[src/rtl/w_stage_grf.sv]
// w_stage_grf: MIPS write-back stage with M/W register, sub-word load extension and a bypassed 32x32 register file
module w_stage_grf #(
  parameter logic [31:0] RESET_PC = 32'h0000_3000,
  parameter int REG_NUM = 32
) (
  input  logic        clk,
  input  logic        reset_n,
  input  logic [31:0] instr_M,
  input  logic [31:0] pc_M,
  input  logic [31:0] alu_M,
  input  logic [31:0] dm_M,
  output logic [5:0]  op_W,
  output logic [5:0]  fun_W,
  input  logic        GRFwe,
  input  logic [1:0]  WAop,
  input  logic [1:0]  WDop,
  input  logic [4:0]  ra1_D,
  input  logic [4:0]  ra2_D,
  output logic [31:0] rd1_D,
  output logic [31:0] rd2_D,
  output logic [4:0]  wa_W,
  output logic [31:0] wd_W,
  output logic        we_W,
  output logic [31:0] pc_W
);
  logic [5:0]  op_q, fun_q;
  logic [4:0]  rt_q, rd_q, wa;
  logic [31:0] pc_q, alu_q, dm_q, ld;
  logic [31:0] rf_q [REG_NUM];
  logic [15:0] hw;
  logic [7:0]  by;
  always_ff @(posedge clk or negedge reset_n)
    if (!reset_n) begin
      op_q  <= '0;
      fun_q <= '0;
      rt_q  <= '0;
      rd_q  <= '0;
      pc_q  <= RESET_PC;
      alu_q <= '0;
      dm_q  <= '0;
      for (int i = 0; i < REG_NUM; i++) rf_q[i] <= '0;
    end else begin
      op_q  <= instr_M[31:26];
      fun_q <= instr_M[5:0];
      rt_q  <= instr_M[20:16];
      rd_q  <= instr_M[15:11];
      pc_q  <= pc_M;
      alu_q <= alu_M;
      dm_q  <= dm_M;
      if (we_W) rf_q[wa_W] <= wd_W;
    end
  assign op_W  = op_q;
  assign fun_W = fun_q;
  assign pc_W  = pc_q;
  assign by = 8'(dm_q >> {alu_q[1:0], 3'b000});
  assign hw = alu_q[1] ? dm_q[31:16] : dm_q[15:0];
  always_comb
    ld = op_q == 6'b100000 ? {{24{by[7]}}, by} :
         op_q == 6'b100100 ? {24'h0, by} :
         op_q == 6'b100001 ? {{16{hw[15]}}, hw} :
         op_q == 6'b100101 ? {16'h0, hw} : dm_q;
  assign wa    = WAop == 2'd0 ? rd_q : WAop == 2'd1 ? rt_q : WAop == 2'd2 ? 5'd31 : 5'd0;
  assign we_W  = GRFwe && wa != 5'd0;
  assign wa_W  = we_W ? wa : 5'd0;
  assign wd_W  = WDop == 2'd0 ? alu_q : WDop == 2'd1 ? ld : WDop == 2'd2 ? pc_q + 32'd8 : 32'h0;
  assign rd1_D = ra1_D == 5'd0 ? 32'h0 : (we_W && ra1_D == wa_W) ? wd_W : rf_q[ra1_D];
  assign rd2_D = ra2_D == 5'd0 ? 32'h0 : (we_W && ra2_D == wa_W) ? wd_W : rf_q[ra2_D];
endmodule

[config.mk]
export PLATFORM = asap7
export DESIGN_NAME = w_stage_grf
export DESIGN_NICKNAME = d
export VERILOG_FILES = /design/src/rtl/w_stage_grf.sv
export SDC_FILE = /design/constraint.sdc
export NUM_CORES = 2
export LEC_CHECK = 0
export ABC_AREA = 1
export BUFFER_PORTS_ARGS = -buffer_cell BUFx4_ASAP7_75t_R
export CORE_ASPECT_RATIO = 1.4
export CORE_MARGIN = 2
export CORE_UTILIZATION = 57
export CORNER = TC
export CTS_CLUSTER_DIAMETER = 25
export DETAILED_ROUTE_END_ITERATION = 12
export PLACE_DENSITY = 0.85
export SYNTH_ARGS = -nofsm -noshare
export SYNTH_HDL_FRONTEND = slang
export SYNTH_SLANG_ARGS = --single-unit
[constraint.sdc]
# times in ps, capacitances in fF
create_clock -name clk -period 354 [get_ports clk]
set_input_delay 17.7 -clock clk [delete_from_list [all_inputs] [get_ports clk]]
set_output_delay 17.7 -clock clk [all_outputs]
set_load 1 [all_outputs]
==> results.yml <==
clock_network:
  numCtsBuffers: 57
  htree_levels: 2
  clkTransAtPathRegs_ps: 21
  cts_tree: "done"
  clk_latency_ps: 104
  cts-root-buf: "BUFx16f"
  clock-sinks: 1110
  clk_path_buf_depth: 3
placement:
  gp_congestion: 0.6565
  placed_area_um2: 1225
  dp_slack_ps: -12.26
  io_buffers: 280
  dp.cells: 10350
  place_hpwl_um: 24340
floorplanning:
  dieArea_um2: 2333
  coreArea_um2: 1944
  fp.dieH_um: 56.36
  rows: 193
  initial_utilization_pct: 57.41
  die_w_um: 41.40
  ios: 291
finish:
  layout_common_cells: "NOR2x1 (1624), AO21x1 (1505), DFFASRHQNx1 (1110), TIEHIx1 (1110), OAI21x1 (874)"
  n_antenna_cell: 0
  layout_commonest_cell: "NOR2x1"
  regArea_um2: 420.8
  fillers: 8502
  area_growth_pct: 20.39
  layout.nets: 10960
  design_area_um2: 1344
  multiInputGateArea_um2: 613.0
  final-instance-count-excl-fill: 11350
  final_layout_size_suffix_gt1_share_pct: 27.01
route:
  vias_per_cell: 8.286
  drt-pass1-iter-count: 6
  via_count: 94010
  drc_errors: 0
  drtAntennaViolNets: 0
  drt-initial-drc-count: 2263
  wl_per_cell_um: 3.330
  finalWirelength_um: 37790
sta:
  slew_viol_final: 59
  tightest_slew_ps: 385.2
  fin_tns_setup_ps: -42159
  min_period_over_period_pct: 134.1
  slew_headroom_pct: -20.39
  rsz0062_at_grt: "true"
  hold_viol: 0
  whs_ps: 11.50
  fin_crit_ps: 474.8
  fin_skew_ps: 13.89
  setup_violations: 1067
  worst_slack_ps: -120.8
  fmax_mhz: 2106
synthesis:
  synth_seq_cells: 1110
  synthAdderAreaFrac_pct: 0
  yosysUniqueCellTypes: 38
  synth_cells: 8573
  synth_comb_area_leader: "compound AO/OA/AOI/OAI gates"
  synth_xor_area_share_pct: 0.2155
  synthesis.area_um2: 1116
  yosys_warnings: 1
  yosysSeqAreaShare_pct: 37.70
  synth_compound_area_share_pct: 30.84
  postSynthAreaPerCell_um2: 0.1302
  synthSimpleGateAreaFrac_pct: 23.45
setup_path:
  reg2reg_slack_ps: -72
  worstSetupStartpointType: "flop"
  criticalPathCategory: "flop to output pin"
  end_kind: "output pin"
  crit_arrival_ps: 457
  critPathRequiredTime_ps: 336
  critPathMaxFanout: 6
grt:
  track_usage_pct: 18.73
  grt_max_degree: 136
  overflow: 0
  grt_pass1_vias: 83660
  grt_pass1_wl_um: 53380
status:
  violations: "max-slew violations, negative setup slack"
  status: "finished with violations"
job:
  cap_viol_max_count: 0
power:
  p_leak_uw: 1.003
  p_per_area_nw_per_um2: 9831
  ir_worst_vdd_mv: 7.144
hold_path:
  hold_path_class: "input pin to async pin"
## registers in the layout (all words and copies together), names as in the netlist
name   cells
alu_q     32
dm_q      32
fun_W      6
op_W       6
pc_W      32
rd_q       5
rf_q     992
rt_q       5
## timing repair
action / 4_1_cts / 5_1_grt
gates resized for setup: 336 / 100
hold buffers: 713 / 0
setup buffers: 98 / 64
pin swaps: 132 / 83
hold endpoints to repair: 814 / 0
gates cloned: 13 / 2
endpoints found under the setup margin: 707 / 1062
## synthesized netlist by cell type, drive strengths merged
master     number  area share (%)
NOR2         1665              13
AO21         1513              12
DFFASRHQN    1110              38
OAI21         874             9.1
BUF           748             5.6
AND2          741             5.8
AOI21         586             6.1
INV           555             2.2
NAND2         434             3.7
AOI211        168             2.6
AOI22          47            0.61
OA21           38            0.35
NAND3          29            0.48
AND3           18            0.20
OR3            18            0.14
XOR2           15            0.22
NOR3            5           0.084
OAI22           4           0.052
AO31            2           0.042
OA211           1           0.010
OA22            1           0.013
TIEHI           1          0.0039
## stage by stage
stage          total power, uW  util [%]
3_3_place_gp              9483     63.00
5_1_grt                  13470     69.11
4_1_cts                  12990     68.58
2_1_floorplan             8742         -
3_5_place_dp              9583     63.00
6_report                 13210     69.11
## critical path: stages, from the launching register on
cell	delay (ps)
DFFASRHQNx1	82
NOR2x1	33
NAND2x1	36
NOR2x2	31
AND2x2	30
AOI21x1	14
NAND2x1	16
NAND3x1	21
BUFx6f	25
NOR2x2	15
NOR2x1	16
BUFx4f	20
## power by group
part	internal (uW)	switching, uW
Combinational	2310	2500
Sequential	4380	781
Clock	1820	1410
Total	8520	4690
## routing by layer
layer	wire [um]	vias up	global-route usage (%)
M7	101	-	0.3807
M6	49	28	0.1078
M2	8607	50040	36.52
M5	2429	58	7.172
M4	7279	1532	6.963
M1	-	31360	-
M3	19320	11000	40.53
## cell families after synthesis
logic type	count (synthesis)
flops	1110
buf+inv	1303
other cells	1
compound gates	3234
xor+xnor	15
simple gates	2910
## path summary, 6_finish.rpt
kind	from	end	cells past startpoint
hold reg to reg	rf_q[397]$_DFFE_PN0P_	rf_q[397]$_DFFE_PN0P_	2
max in group asynchronous	reset_n	rf_q[976]$_DFFE_PN0P_	5
setup / recovery	pc_W[14]$_DFF_PN0_	rd2_D[26]	11
min in group clk	instr_M[26]	op_W[0]$_DFF_PN0_	7
hold / removal	reset_n	rf_q[640]$_DFFE_PN0P_	4
setup reg to reg	alu_q[0]$_DFF_PN0_	rf_q[847]$_DFFE_PN0P_	14
## cell type report
class | instances | area share [%]
clock buffer | 79 | 2.108
clock inverter | 27 | 0.2398
inverter | 555 | 1.913
multi-input combinational | 6159 | 45.62
sequential | 1110 | 31.31
tap | 483 | 1.048
tie | 1110 | 3.613
timing repair buffer | 1823 | 14.15
(Power assumes the default switching activity.)
